===== src/rtl/usb_crc_pkg.sv =====
// Shared types, polynomials and FSM encodings for the USB CRC serializer.
// Also provides the one-bit serial CRC step used by the LFSR.
package usb_crc_pkg;

  typedef enum logic {
    CRC5  = 1'b0,
    CRC16 = 1'b1
  } crc_mode_t;

  localparam logic [4:0]  CRC5_POLY     = 5'b00101;
  localparam logic [15:0] CRC16_POLY    = 16'h8005;
  localparam int          CRC5_W        = 5;
  localparam int          CRC16_W       = 16;
  localparam int          TOKEN_FIELD_W = 11;

  // Remainder a receiver sees after running the CRC over field plus sent CRC
  localparam logic [4:0]  CRC5_RES  = 5'b01100;
  localparam logic [15:0] CRC16_RES = 16'h800D;

  localparam logic [1:0] ST_IDLE = 2'd0;
  localparam logic [1:0] ST_DATA = 2'd1;
  localparam logic [1:0] ST_CRC  = 2'd2;

  // MSB-feedback serial step; in CRC5 mode bits [15:5] are carried unchanged
  function automatic logic [15:0] crc_next(input logic [15:0] crc,
                                           input logic        din,
                                           input crc_mode_t   mode);
    logic        fb;
    logic [15:0] r;
    if (mode == CRC16) begin
      fb = din ^ crc[15];
      r  = {crc[14:0], 1'b0} ^ (fb ? CRC16_POLY : 16'h0000);
    end else begin
      fb = din ^ crc[4];
      r  = {crc[15:5], crc[3:0], 1'b0} ^ {11'h000, (fb ? CRC5_POLY : 5'h00)};
    end
    return r;
  endfunction

endpackage


===== src/rtl/usb_crc_lfsr.sv =====
// Serial CRC register, 16 bits wide; CRC5 mode works on bits [4:0] only.
module usb_crc_lfsr
  import usb_crc_pkg::*;
(
  input  logic        clk,
  input  logic        rst,
  input  logic        init,
  input  logic        step,
  input  logic        data_bit,
  input  crc_mode_t   mode,
  output logic [15:0] crc
);

  logic [15:0] crc_q;
  logic [15:0] crc_d;

  // Next-state: seed to all-ones at the selected width, or advance one bit
  always_comb begin
    crc_d = crc_q;
    if (init) begin
      if (mode == CRC16) begin
        crc_d = 16'hFFFF;
      end else begin
        crc_d = {crc_q[15:5], 5'h1F};
      end
    end else if (step) begin
      crc_d = crc_next(crc_q, data_bit, mode);
    end else begin
      crc_d = crc_q;
    end
  end

  // CRC state register
  always_ff @(posedge clk or posedge rst) begin
    if (rst) begin
      crc_q <= 16'hFFFF;
    end else begin
      crc_q <= crc_d;
    end
  end

  assign crc = crc_q;

endmodule


===== src/rtl/usb_crc_serializer.sv =====
// Loads a token or data field, streams it LSB-first, then the inverted CRC
// MSB-first, under valid/ready flow control on the serial side.
module usb_crc_serializer
  import usb_crc_pkg::*;
#(
  parameter int MAX_FIELD_W = 64,
  parameter int LEN_W       = $clog2(MAX_FIELD_W + 1)
) (
  input  logic                   clk,
  input  logic                   rst,
  input  logic                   in_valid,
  output logic                   in_ready,
  input  logic                   crc_mode,
  input  logic [MAX_FIELD_W-1:0] field,
  input  logic [LEN_W-1:0]       field_len,
  output logic                   out_bit,
  output logic                   out_valid,
  input  logic                   out_ready,
  output logic                   out_last,
  output logic                   busy,
  output logic                   err_len
);

  localparam int IDX_W = $clog2(MAX_FIELD_W);

  logic [1:0]             state_q, state_d;
  logic [LEN_W-1:0]       idx_q, idx_d;
  logic [LEN_W-1:0]       len_q;
  logic [MAX_FIELD_W-1:0] field_q;
  crc_mode_t              mode_q;
  logic                   err_q;

  logic                   load_s;
  logic                   len_ok_s;
  logic                   lfsr_step_s;
  crc_mode_t              lfsr_mode_s;
  logic [15:0]            crc_s;
  logic [15:0]            crc_msb_s;
  logic [3:0]             crc_idx_s;
  logic [IDX_W-1:0]       field_idx_s;
  logic                   data_bit_s;
  logic                   crc_bit_s;
  logic [LEN_W-1:0]       last_crc_idx_s;

  assign load_s = in_valid & (state_q == ST_IDLE);

  // Length legality of the incoming load
  always_comb begin
    if (crc_mode_t'(crc_mode) == CRC16) begin
      len_ok_s = (field_len[2:0] == 3'd0) && (field_len <= LEN_W'(MAX_FIELD_W));
    end else begin
      len_ok_s = (field_len == LEN_W'(TOKEN_FIELD_W));
    end
  end

  // The seed width must follow the incoming mode, not the previous packet's
  assign lfsr_mode_s = load_s ? crc_mode_t'(crc_mode) : mode_q;

  usb_crc_lfsr u_lfsr (
    .clk      (clk),
    .rst      (rst),
    .init     (load_s),
    .step     (lfsr_step_s),
    .data_bit (data_bit_s),
    .mode     (lfsr_mode_s),
    .crc      (crc_s)
  );

  // Left-align the active CRC so bit 15 is always its MSB
  assign crc_msb_s      = (mode_q == CRC16) ? crc_s : {crc_s[4:0], 11'h000};
  assign crc_idx_s      = 4'd15 - idx_q[3:0];
  assign crc_bit_s      = crc_msb_s[crc_idx_s];
  assign field_idx_s    = idx_q[IDX_W-1:0];
  assign data_bit_s     = field_q[field_idx_s];
  assign last_crc_idx_s = (mode_q == CRC16) ? LEN_W'(CRC16_W - 1) : LEN_W'(CRC5_W - 1);

  // Packet sequencing: IDLE -> DATA (skipped for empty payloads) -> CRC -> IDLE
  always_comb begin
    state_d     = state_q;
    idx_d       = idx_q;
    lfsr_step_s = 1'b0;
    case (state_q)
      ST_IDLE: begin
        if (load_s && len_ok_s) begin
          idx_d   = {LEN_W{1'b0}};
          state_d = (field_len != {LEN_W{1'b0}}) ? ST_DATA : ST_CRC;
        end else begin
          state_d = ST_IDLE;
        end
      end
      ST_DATA: begin
        if (out_ready) begin
          lfsr_step_s = 1'b1;
          if (idx_q == len_q - LEN_W'(1)) begin
            state_d = ST_CRC;
            idx_d   = {LEN_W{1'b0}};
          end else begin
            idx_d = idx_q + LEN_W'(1);
          end
        end else begin
          state_d = ST_DATA;
        end
      end
      ST_CRC: begin
        if (out_ready) begin
          if (idx_q == last_crc_idx_s) begin
            state_d = ST_IDLE;
            idx_d   = {LEN_W{1'b0}};
          end else begin
            idx_d = idx_q + LEN_W'(1);
          end
        end else begin
          state_d = ST_CRC;
        end
      end
      default: begin
        state_d = ST_IDLE;
        idx_d   = {LEN_W{1'b0}};
      end
    endcase
  end

  // Control state, load capture and the reject pulse
  always_ff @(posedge clk or posedge rst) begin
    if (rst) begin
      state_q <= ST_IDLE;
      idx_q   <= {LEN_W{1'b0}};
      len_q   <= {LEN_W{1'b0}};
      field_q <= {MAX_FIELD_W{1'b0}};
      mode_q  <= CRC5;
      err_q   <= 1'b0;
    end else begin
      state_q <= state_d;
      idx_q   <= idx_d;
      err_q   <= load_s & ~len_ok_s;
      if (load_s) begin
        field_q <= field;
        len_q   <= field_len;
        mode_q  <= crc_mode_t'(crc_mode);
      end else begin
        field_q <= field_q;
        len_q   <= len_q;
        mode_q  <= mode_q;
      end
    end
  end

  // Serial bit selection
  always_comb begin
    case (state_q)
      ST_DATA: out_bit = data_bit_s;
      ST_CRC:  out_bit = ~crc_bit_s;
      default: out_bit = 1'b0;
    endcase
  end

  assign out_valid = (state_q != ST_IDLE);
  assign out_last  = (state_q == ST_CRC) && (idx_q == last_crc_idx_s);
  assign in_ready  = (state_q == ST_IDLE);
  assign busy      = ~in_ready;
  assign err_len   = err_q;

endmodule


===== config.mk =====
export PLATFORM = ihp-sg13g2
export DESIGN_NAME = usb_crc_serializer
export DESIGN_NICKNAME = d
export VERILOG_FILES = /design/src/rtl/usb_crc_pkg.sv /design/src/rtl/usb_crc_lfsr.sv /design/src/rtl/usb_crc_serializer.sv
export SDC_FILE = /design/constraint.sdc
export NUM_CORES = 1
export LEC_CHECK = 0
export BUFFER_PORTS_ARGS = -buffer_cell sg13g2_buf_2
export CELL_PAD_IN_SITES_DETAIL_PLACEMENT = 1
export CELL_PAD_IN_SITES_GLOBAL_PLACEMENT = 2
export CORE_MARGIN = 20
export CORE_UTILIZATION = 37
export CTS_CLUSTER_SIZE = 7
export DETAILED_ROUTE_END_ITERATION = 12
export PLACE_DENSITY = 0.86
export SLEW_MARGIN = 20
export SYNTH_ARGS = -nofsm -noshare
export SYNTH_HDL_FRONTEND = slang
export SYNTH_SLANG_ARGS = --single-unit

===== constraint.sdc =====
create_clock -name clk -period 2 [get_ports clk]
set_input_delay 0.2 -clock clk [delete_from_list [all_inputs] [get_ports clk]]
set_output_delay 0.2 -clock clk [all_outputs]
set_load 0.01 [all_outputs]

==> results_dict.tcl, run 1 <==
set metrics [dict create \
    tapcell.inserted 0 \
    drt-pass1-iter-count 4 \
    largest_net_degree_at_the_start_of_global_routing 17 \
    status "finished, violations left" \
    cts_hold_buffers 0 \
    last_weighted_congestion_value_of_the_routability_driven_placer 0.498 \
    final.period_utilization_pct 95.0 \
    totalWireLength_microns 19000 \
    total_metal4_wirelength_after_detailed_routing_microns 99 \
    yosys_warnings 1 \
    postSynthNetCount 529 \
    cts_tree "built" \
    cp_data_arrival_time_ps 1700 \
    start_util_pct 38.0 \
    worst-path-buf-inv 2 \
    ys_ff_latch 98 \
    slew_violations 0 \
    wire_length_of_the_first_global_routing_pass_microns 29300 \
    max_slew_headroom_at_the_worst_pin_pct 83.0 \
    synth.cells.most_frequent "sg13g2_mux2_1 (106), sg13g2_dfrbpq_1 (98), sg13g2_nor2_1 (29)" \
    chipHeight_microns 199 \
    timing.clock.skew_ps 9.67 \
    path_delay_family "multiplexers" \
    diodes 0 \
    final_antenna_net_count 0 \
    detail_route.iter0.violations 136 \
    layout_overhead_on_the_synthesized_area_pct 18.7 \
    worst_pin_slew_ps 427 \
    grt_pass1_vias 4163 \
    cp_cell_sequence "buf_4 > mux2_1 > mux4_1 > a22oi_1 > nand3_1 > mux2_2 > nand2_1 > o21ai_1 > buf_2" \
    grt_setup_unrepaired "yes" \
    vias 3705 \
    critical_path.startpoint_type "register" \
    ys_seq_area_share_pct 51.5 \
    avgSynthCellArea_sq_um 20.6 \
    yosys.cell_types.count 32 \
    timing.fmax_ghz 0.526 \
    most_frequent_cell_after_synthesis "sg13g2_mux2_1" \
    num-nets-final 658 \
    fanout_violations 1 \
    antenna_found_initial 0 \
    ios 82 \
    cts_htree_levels 4 \
    setup.worst_path.end_class "output pin" \
    viasPerCell 6.24 \
    finalHoldViolations 0 \
    cp_slowest_stage_delay_ps 230 \
    place.port_buffers 81 \
    routedLengthmetal2_microns 10600 \
    syn-cell-area_sq_um 9320 \
    worst_skew_pair.late_latency_ps 300 \
    ctsRootBufferMaster "sg13g2_buf_8" \
    die_x_microns 199 \
    hpwlAfterDp_microns 15000 \
    worstSetupPathType "register to output pin" \
    critical_path_peak_fanout 8 \
    metal3_length_microns 8280 \
    cts.sinks 98 \
    drive_gt1_share_pct 19.9 \
    post_drt_wl_per_cell_microns 32.0 \
    gr-total-overflow 0 \
    yosys-top-cells-area "sg13g2_dfrbpq_1 (52%), sg13g2_mux2_1 (21%), sg13g2_mux4_1 (3.7%)" \
    worst_hold_slack_ps 89.4 \
    setup_viol 0 \
    critical_path_required_ps 1800 \
    cpMaxStageDelayCell "sg13g2_dfrbpq_2" \
    core.rowCount 41 \
    report.power.total_mw 8.87 \
    synth_top_area_share_pct 51.5 \
    fp.coreArea_sq_um 24500 \
    cts_made_buffers 17 \
    post-route-drc-count 0 \
    cts.clk_slew.worst_paths_ps 30 \
    max-clock-path-buffers 2 \
    failed_checks "max-fanout violations" \
    synth_cells 453 \
    worst_hold_path_type "input pin to register" \
    combined_global_route_utilization_of_all_metal_layers_pct 6.58 \
    max_cap_violations 0 \
    synth_flop_cell "sg13g2_dfrbpq_1" \
    vdd_drop_max_v 0.00657 \
    fp.dieArea_sq_um 39500 \
    synth_top_cell_by_area "sg13g2_dfrbpq_1" \
    cellLeakagePower_nw 867 \
    power_per_cell_area_nw_per_um2 802 \
    layout_min_cycle_time_ps 1900 \
]
flip-flops by register name (all words and copies together) (netlist names):
signal / count
len_q: 7
field_q: 64
mode_q: 1
state_q: 2
u_lfsr.crc: 16
err_len: 1
idx_q: 7
stage by stage:
step | cell area, sq um | worst slack, ps | cells | util [%] | TNS, ps
global placement | 10100 | 272 | 551 | 41.2 | 0
floorplan | 9320 | 577 | 453 | - | 0
detailed placement | 10100 | 213 | 551 | 41.2 | 0
CTS | 11000 | 10.8 | 583 | 44.6 | 0
global route | 11100 | -62.6 | 594 | 45.1 | -62.6
finish | 11100 | 99.6 | 594 | 45.1 | 0
cell type report:
type	count	area, sq um
fillers	1596	13500
flip-flops and latches	98	4800
multi-input cells	302	4060
repair buffers	141	1250
clock buffers	17	749
inverters	22	123
clock inverters	14	76.2
worst register-to-register path: cells and delay by family, from the launching register on:
family | cells | stage delay [ps]
buffers and inverters | 2 | 420
AO/OA/AOI/OAI | 4 | 400
flip-flops | 1 | 230
AND/OR/NAND/NOR | 3 | 380
path summary, 6_finish.rpt:
check                             from     endpoint  slack (ps)  depth (start not counted)
setup reg to reg              idx_q[1]     idx_q[4]         440                          9
max in group asynchronous          rst  field_q[48]        1280                          4
min in group asynchronous          rst     idx_q[0]         170                          2
hold reg to reg            field_q[43]  field_q[43]         320                          1
setup / recovery              idx_q[1]      out_bit         100                          9
hold / removal               field[20]  field_q[20]          90                          2
cell usage in the layout (no fill, tap or decap), types with 5 or more instances in the layout:
cell and n:
sg13g2_nand2_1 21, sg13g2_nand2b_1 15, sg13g2_buf_2 87, sg13g2_inv_1 34, sg13g2_nor3_1 9, sg13g2_or2_1 5, sg13g2_nor4_1 10, sg13g2_mux2_1 106
sg13g2_mux4_1 9, sg13g2_buf_1 47, sg13g2_a21oi_1 13, sg13g2_nor2b_1 5, sg13g2_and2_1 10, sg13g2_buf_16 16, sg13g2_a22oi_1 13, sg13g2_dfrbpq_1 97
sg13g2_xnor2_1 10, sg13g2_nor2_1 27, sg13g2_buf_4 5, sg13g2_o21ai_1 23
where the power goes:
group	internal [mW]	switching, mW	total, mW
logic	1.58	1.11	2.68
clock network	1.22	0.607	1.83
registers	3.91	0.447	4.36
per-layer routing:
metal	GRT usage, %	vias up	part of all wire, %
Metal5	0	-	0.11
Metal4	0	2	0.52
Metal3	10.3	27	44
Metal2	16.7	1714	56
Metal1	-	1962	-
cell families (layout without fill, tap and decap cells):
group,count (synthesis),after routing,share of synthesized area [%]
muxes,116,116,24.5
DFF,98,98,51.5
AOI/OAI and AO/OA,50,50,5.15
xor gates and xnor gates,14,14,2.18
and+or+nand+nor,122,122,11.6
buffers and inverters,53,194,4.98
repair_timing:
action	4_1_cts	5_1_grt
resized for setup	2	6
endpoints found under the setup margin	1	1
setup buffers	1	11
pin swaps	2	1
No activity file was read; power rests on OpenSTA's default activity.
==> inputs of run 2 (changes only) <==
--- a/config.mk
+++ b/config.mk
@@ -12,7 +12,7 @@
 export CORE_UTILIZATION = 37
 export CTS_CLUSTER_SIZE = 7
 export DETAILED_ROUTE_END_ITERATION = 12
-export PLACE_DENSITY = 0.86
+export PLACE_DENSITY_LB_ADDON = 0.1
 export SLEW_MARGIN = 20
 export SYNTH_ARGS = -nofsm -noshare
 export SYNTH_HDL_FRONTEND = slang
==> run 2 against run 1 <==
Net effect:
- critical path type unchanged
- utilization decreased by 0.33 points
- the flow still finishes with violations (max-fanout violations)
- design area is 0.72% lower
- critical endpoint unchanged
- setup slack improved by 37 ps
- non-clock buffer count is 9 lower
- routed wire length down 0.36%
- cell count fell by 1.5%
- critical path depth unchanged
- clock-buffer cell count unchanged
- clock skew decreased by 6.1 ps
- sequential share of layout area up 0.32 points
==> results_dict.tcl, run 2 (synthesis gave the netlist of run 1 again) <==
set metrics [dict create \
    wire_length_of_the_first_global_routing_pass_microns 29000 \
    setup_viol 0 \
    grtUsagemetal4_pct 0 \
    place.port_buffers 81 \
    grt_setup_unrepaired "no" \
    fin_setup_tns_ps 0 \
    tapcell.inserted 0 \
    cts_made_buffers 17 \
    vias 3663 \
    cts_htree_levels 4 \
    timing.critical_path.mode_cell "sg13g2_buf_2" \
    largest_register "field_q" \
    antenna_found_initial 0 \
    power_per_cell_area_nw_per_um2 799 \
    cpMaxStageDelayCell "sg13g2_dfrbpq_1" \
    ctsRootBufferMaster "sg13g2_buf_8" \
    critical_path.startpoint_type "register" \
    final_cell_area_sq_um 11000 \
    hpwlAfterDp_microns 14700 \
    cts_tree "built" \
    cp_cell_sequence "buf_2 > mux4_1 > nor2_1 > or3_1 > nand3_1 > mux2_2 > nand2_1 > o21ai_1 > buf_2" \
    diodes 0 \
    cts_hold_buffers 0 \
    drt-pass1-iter-count 4 \
    die_x_microns 199 \
    last_weighted_congestion_value_of_the_routability_driven_placer 0.521 \
    layout_common_cells "sg13g2_mux2_1 (106), sg13g2_dfrbpq_1 (97), sg13g2_buf_2 (87)" \
    worst_skew_pair.late_latency_ps 300 \
    fp.coreArea_sq_um 24500 \
    max_cap_violations 0 \
    setup.worst_path.end_class "output pin" \
    finalNonFillerCells 585 \
    combined_global_route_utilization_of_all_metal_layers_pct 6.65 \
    cts.clk_slew.worst_paths_ps 30 \
    cp_data_arrival_time_ps 1660 \
    timing.clock.skew_ps 3.55 \
    max-clock-path-buffers 2 \
    detail_route.iter0.violations 189 \
    critical_path_required_ps 1800 \
    critical_path_peak_fanout 8 \
    failed_checks "max-fanout violations" \
    num-nets-final 649 \
    status "finished, violations left" \
    chipHeight_microns 199 \
    worst-path-buf-inv 2 \
    core.rowCount 41 \
    most_common_library_cell_in_the_layout_ignoring_fill_and_taps "sg13g2_mux2_1" \
    totalWireLength_microns 18900 \
    gr-total-overflow 0 \
    worst_pin_slew_ps 401 \
    cp_slowest_stage_delay_ps 270 \
    vdd_drop_max_v 0.0113 \
    layout_overhead_on_the_synthesized_area_pct 17.9 \
    cts.sinks 98 \
    start_util_pct 38.0 \
    post-route-drc-count 0 \
    metal2_usage_pct 16.8 \
    cellLeakagePower_nw 875 \
    timing.fmax_ghz 0.537 \
    grt_util_metal3_pct 10.5 \
    layout_min_cycle_time_ps 1860 \
    largest_reg_flops 64 \
    slew_violations 0 \
    worstSetupPathType "register to output pin" \
    postPlaceCellArea_sq_um 10100 \
    fp.dieArea_sq_um 39500 \
    viasPerCell 6.26 \
    max_slew_headroom_at_the_worst_pin_pct 84.0 \
    path_delay_family "multiplexers" \
    finalHoldViolations 0 \
    final.period_utilization_pct 93.2 \
    largest_net_degree_at_the_start_of_global_routing 17 \
    dp_cells 550 \
    post_drt_wl_per_cell_microns 32.3 \
    grt_pass1_vias 4103 \
    final_antenna_net_count 0 \
    worst_hold_path_type "input pin to register" \
    top_usage_layer "Metal2" \
    fanout_violations 1 \
    ios 82 \
    drive_gt1_share_pct 19.7 \
]
-- run 2: cell count changes in the layout (fill, tap and decap cells not counted), sizes merged --
cell and change:
buf -9
-- run 2: layout make-up --
cell class              instances  area, sq um
flip-flops and latches         98         4800
clock buffers                  17          749
clock inverters                14         76.2
inverters                      22          123
fillers                      1591        13600
repair buffers                132         1180
multi-input cells             302         4050
-- run 2: path summary, 6_finish.rpt --
check,startpoint,to,slack [ps],cells past startpoint
worst max-delay path,idx_q[0],out_bit,140,9
min in group asynchronous,rst,field_q[7],170,2
worst min register to register,field_q[28],field_q[28],320,1
worst max register to register,idx_q[1],idx_q[1],450,9
worst min-delay path,field[21],field_q[21],90,2
max in group asynchronous,rst,u_lfsr.crc[14],1190,5
-- run 2: repair_timing --
action	in CTS	in global routing
resized for setup	4	7
setup endpoints to repair	1	1
hold endpoints to repair	0	0
setup buffers	1	3
pin swaps	1	1
-- run 2: routing by layer --
layer   vias up  wire (microns)
Metal1     1937               -
Metal2     1694           10400
Metal3       32            8370
Metal4        0              88
Metal5        -               0
-- run 2: worst reg2reg max path: cells and delay by family, from the launching register on --
| kind | cells | stage delay (ps) |
|---|---|---|
| simple gates | 4 | 530 |
| buf+inv | 2 | 320 |
| flops | 1 | 240 |
| xor+xnor | 1 | 160 |
| compound gates | 2 | 190 |
-- run 2: through the flow --
step	hold slack (ps)	setup slack (ps)	util [%]	total power, mW
4_1_cts	58.1	33.8	44.5	8.84
3_3_place_gp	311	274	41.1	6.88
5_1_grt	59.2	3.16	44.7	9.24
2_1_floorplan	282	577	-	6.34
6_report	85.6	137	44.7	8.78
3_5_place_dp	312	212	41.1	6.93
-- run 2: power breakdown --
part	internal [mW]	total, mW	switching [mW]
Combinational	1.53	2.59	1.06
Sequential	3.91	4.34	0.432
Clock	1.22	1.84	0.622
Total	6.66	8.78	2.11
==> inputs of run 3 (changes only) <==
--- a/config.mk
+++ b/config.mk
@@ -12,7 +12,7 @@
 export CORE_UTILIZATION = 37
 export CTS_CLUSTER_SIZE = 7
 export DETAILED_ROUTE_END_ITERATION = 12
-export PLACE_DENSITY_LB_ADDON = 0.1
+export PLACE_DENSITY = 0.76
 export SLEW_MARGIN = 20
 export SYNTH_ARGS = -nofsm -noshare
 export SYNTH_HDL_FRONTEND = slang
==> run 3 against run 2 <==
Net effect:
- the run still ends with max-fanout violations unresolved
- design area increased by 0.81%
- non-clock buffer count increased by 13
- first-iteration DRC count decreased by 49%
- via count increased by 0.85%
- sequential cell count unchanged
- utilization increased by 0.36 points
- sequential power about the same
- setup slack got worse by 15 ps
- combinational power increased by 4%
- worst hold slack improved by 2.8 ps
- clock skew about the same
- critical path depth increased by 6
==> results_dict.tcl, run 3 (synthesis gave the netlist of run 1 again) <==
set metrics [dict create \
    status "finished, violations left" \
    failed_checks "max-fanout violations" \
    total_metal4_wirelength_after_detailed_routing_microns 152 \
    finalHoldViolations 0 \
    multiInputGateArea_sq_um 4060 \
    timing.rr.start "idx_q[1]" \
    timing.fmax_ghz 0.532 \
    worst-path-buf-inv 8 \
    core.rowCount 41 \
    gr-total-overflow 0 \
    worst_hold_path_type "input pin to register" \
    cts_made_buffers 17 \
    num-nets-final 662 \
    grt_setup_unrepaired "yes" \
    max_cap_violations 0 \
    largest_register "field_q" \
    cp_cell_sequence "buf_8 > buf_2 > mux2_1 > nor2_1 > nor4_1 > or4_1 > mux2_2 > buf_1 > buf_1 > buf_1 > buf_1 > buf_1 > buf_1 > xnor2_1 > o21ai_1" \
    cts.clk_slew.worst_paths_ps 30 \
    largest_reg_flops 64 \
    postPlaceCellArea_sq_um 10100 \
    final_cell_area_sq_um 11100 \
    slew_violations 0 \
    cts_htree_levels 4 \
    final-seq-area_sq_um 4800 \
    fp.coreArea_sq_um 24500 \
    layout_min_cycle_time_ps 1880 \
    tapcell.inserted 0 \
    cp_data_arrival_time_ps 2050 \
    fp.dieArea_sq_um 39500 \
    power_per_cell_area_nw_per_um2 801 \
    cts_tree "built" \
    largest_net_degree_at_the_start_of_global_routing 17 \
    diodes 0 \
    die_x_microns 199 \
    worst_pin_slew_ps 417 \
    vdd_drop_max_v 0.0100 \
    dp_cells 554 \
    viasPerCell 6.18 \
    filler_cell_count 1625 \
    critical_path_required_ps 2170 \
    worstSetupPathType "register to register" \
    max-clock-path-buffers 2 \
    fanout_violations 1 \
    final_antenna_net_count 0 \
    most_common_library_cell_in_the_layout_ignoring_fill_and_taps "sg13g2_mux2_1" \
    hpwlAfterDp_microns 14900 \
    place.port_buffers 81 \
    worst_skew_pair.late_latency_ps 300 \
    cpMaxStageDelayCell "sg13g2_or4_1" \
    worstHoldEndpoint "field_q[5]" \
    regToRegSetupSlack_ps 120 \
    grt_pass1_vias 4155 \
    ctsRootBufferMaster "sg13g2_buf_8" \
    critical_path.startpoint_type "register" \
    detail_route.iter0.violations 96 \
    finalNonFillerCells 598 \
    post_drt_wl_per_cell_microns 31.2 \
    totalWireLength_microns 18700 \
    cellLeakagePower_nw 860 \
    post-route-drc-count 0 \
    timing.clock.skew_ps 3.06 \
    r2r.worst_path.cells 15 \
    cp-startpoint "idx_q[1]" \
    fin_setup_tns_ps 0 \
    drive_gt1_share_pct 19.4 \
    timing.critical_path.mode_cell "sg13g2_buf_1" \
    antenna_found_initial 0 \
    cp_slowest_stage_delay_ps 250 \
    last_weighted_congestion_value_of_the_routability_driven_placer 0.504 \
    drt-pass1-iter-count 4 \
    cts.sinks 98 \
    chipHeight_microns 199 \
    critical_path.reg2reg.endpoint "u_lfsr.crc[15]" \
    critical_path_peak_fanout 7 \
    layout_common_cells "sg13g2_mux2_1 (106), sg13g2_dfrbpq_1 (96), sg13g2_buf_2 (88)" \
    worstHoldStart "field[5]" \
    wire_length_of_the_first_global_routing_pass_microns 28900 \
    vias 3694 \
    combined_global_route_utilization_of_all_metal_layers_pct 6.53 \
    max_slew_headroom_at_the_worst_pin_pct 83.4 \
    hold_depth 2 \
    metal3_length_microns 8580 \
    ios 82 \
    final.period_utilization_pct 93.9 \
    start_util_pct 38.0 \
    layout_overhead_on_the_synthesized_area_pct 18.8 \
    setup.worst_path.end_class "register" \
    routedLengthmetal2_microns 9920 \
    setup_viol 0 \
    path_delay_family "buffers and inverters" \
]
run 3: per-stage QoR:
| stage | utilization, % | power (mW) | hold WS (ps) | worst slack, ps |
|---|---|---|---|---|
| 5_1_grt | 45.1 | 9.33 | 61.2 | -26.0 |
| 4_1_cts | 44.6 | 8.81 | 65.9 | 12.4 |
| 3_3_place_gp | 41.1 | 6.85 | 309 | 290 |
| 3_5_place_dp | 41.1 | 6.93 | 306 | 241 |
| 2_1_floorplan | - | 6.34 | 282 | 577 |
| 6_report | 45.1 | 8.87 | 88.3 | 121 |
run 3: area by class of cell:
type	count	share of cell area (%)
clock buffer	17	6.77
clock inverter	14	0.688
inverter	22	1.11
multi-input combinational	302	36.7
sequential	98	43.4
timing repair buffer	145	11.4
run 3: worst reg2reg max path, stage by stage (launching register included):
cell and delay, ps:
sg13g2_dfrbpq_2 240, sg13g2_buf_8 100, sg13g2_buf_2 80, sg13g2_mux2_1 170, sg13g2_nor2_1 70, sg13g2_nor4_1 60
sg13g2_or4_1 250, sg13g2_mux2_2 160, sg13g2_buf_1 70, sg13g2_buf_1 60, sg13g2_buf_1 70, sg13g2_buf_1 70
sg13g2_buf_1 60, sg13g2_buf_1 90, sg13g2_xnor2_1 110, sg13g2_o21ai_1 90
run 3: how the worst max path moves through the flow:
stage	to	depth (start not counted)	slack (ps)
after floorplan	out_bit	9	580
after global placement	out_bit	9	290
after detailed placement	out_bit	9	240
after CTS	out_bit	7	10
after global routing	u_lfsr.crc[15]	15	-30
final	u_lfsr.crc[15]	15	120
run 3: repair_timing:
item,in CTS,in global routing
setup buffers,1,12
hold buffers,0,0
setup endpoints to repair,1,2
pin swaps,1,1
resized for setup,3,10
run 3: metal layers:
metal | GRT usage (%) | share of wire [%] | vias to the layer above
Metal1 | - | - | 1959
Metal2 | 15.7 | 53 | 1699
Metal3 | 10.9 | 46 | 34
Metal4 | 0 | 0.81 | 2
Metal5 | 0 | 0.016 | -
run 3: where the power goes:
part | total [mW] | switching [mW] | internal [mW]
sequential | 4.36 | 0.441 | 3.91
clock | 1.82 | 0.599 | 1.22
combinational | 2.69 | 1.10 | 1.59
total | 8.87 | 2.14 | 6.73
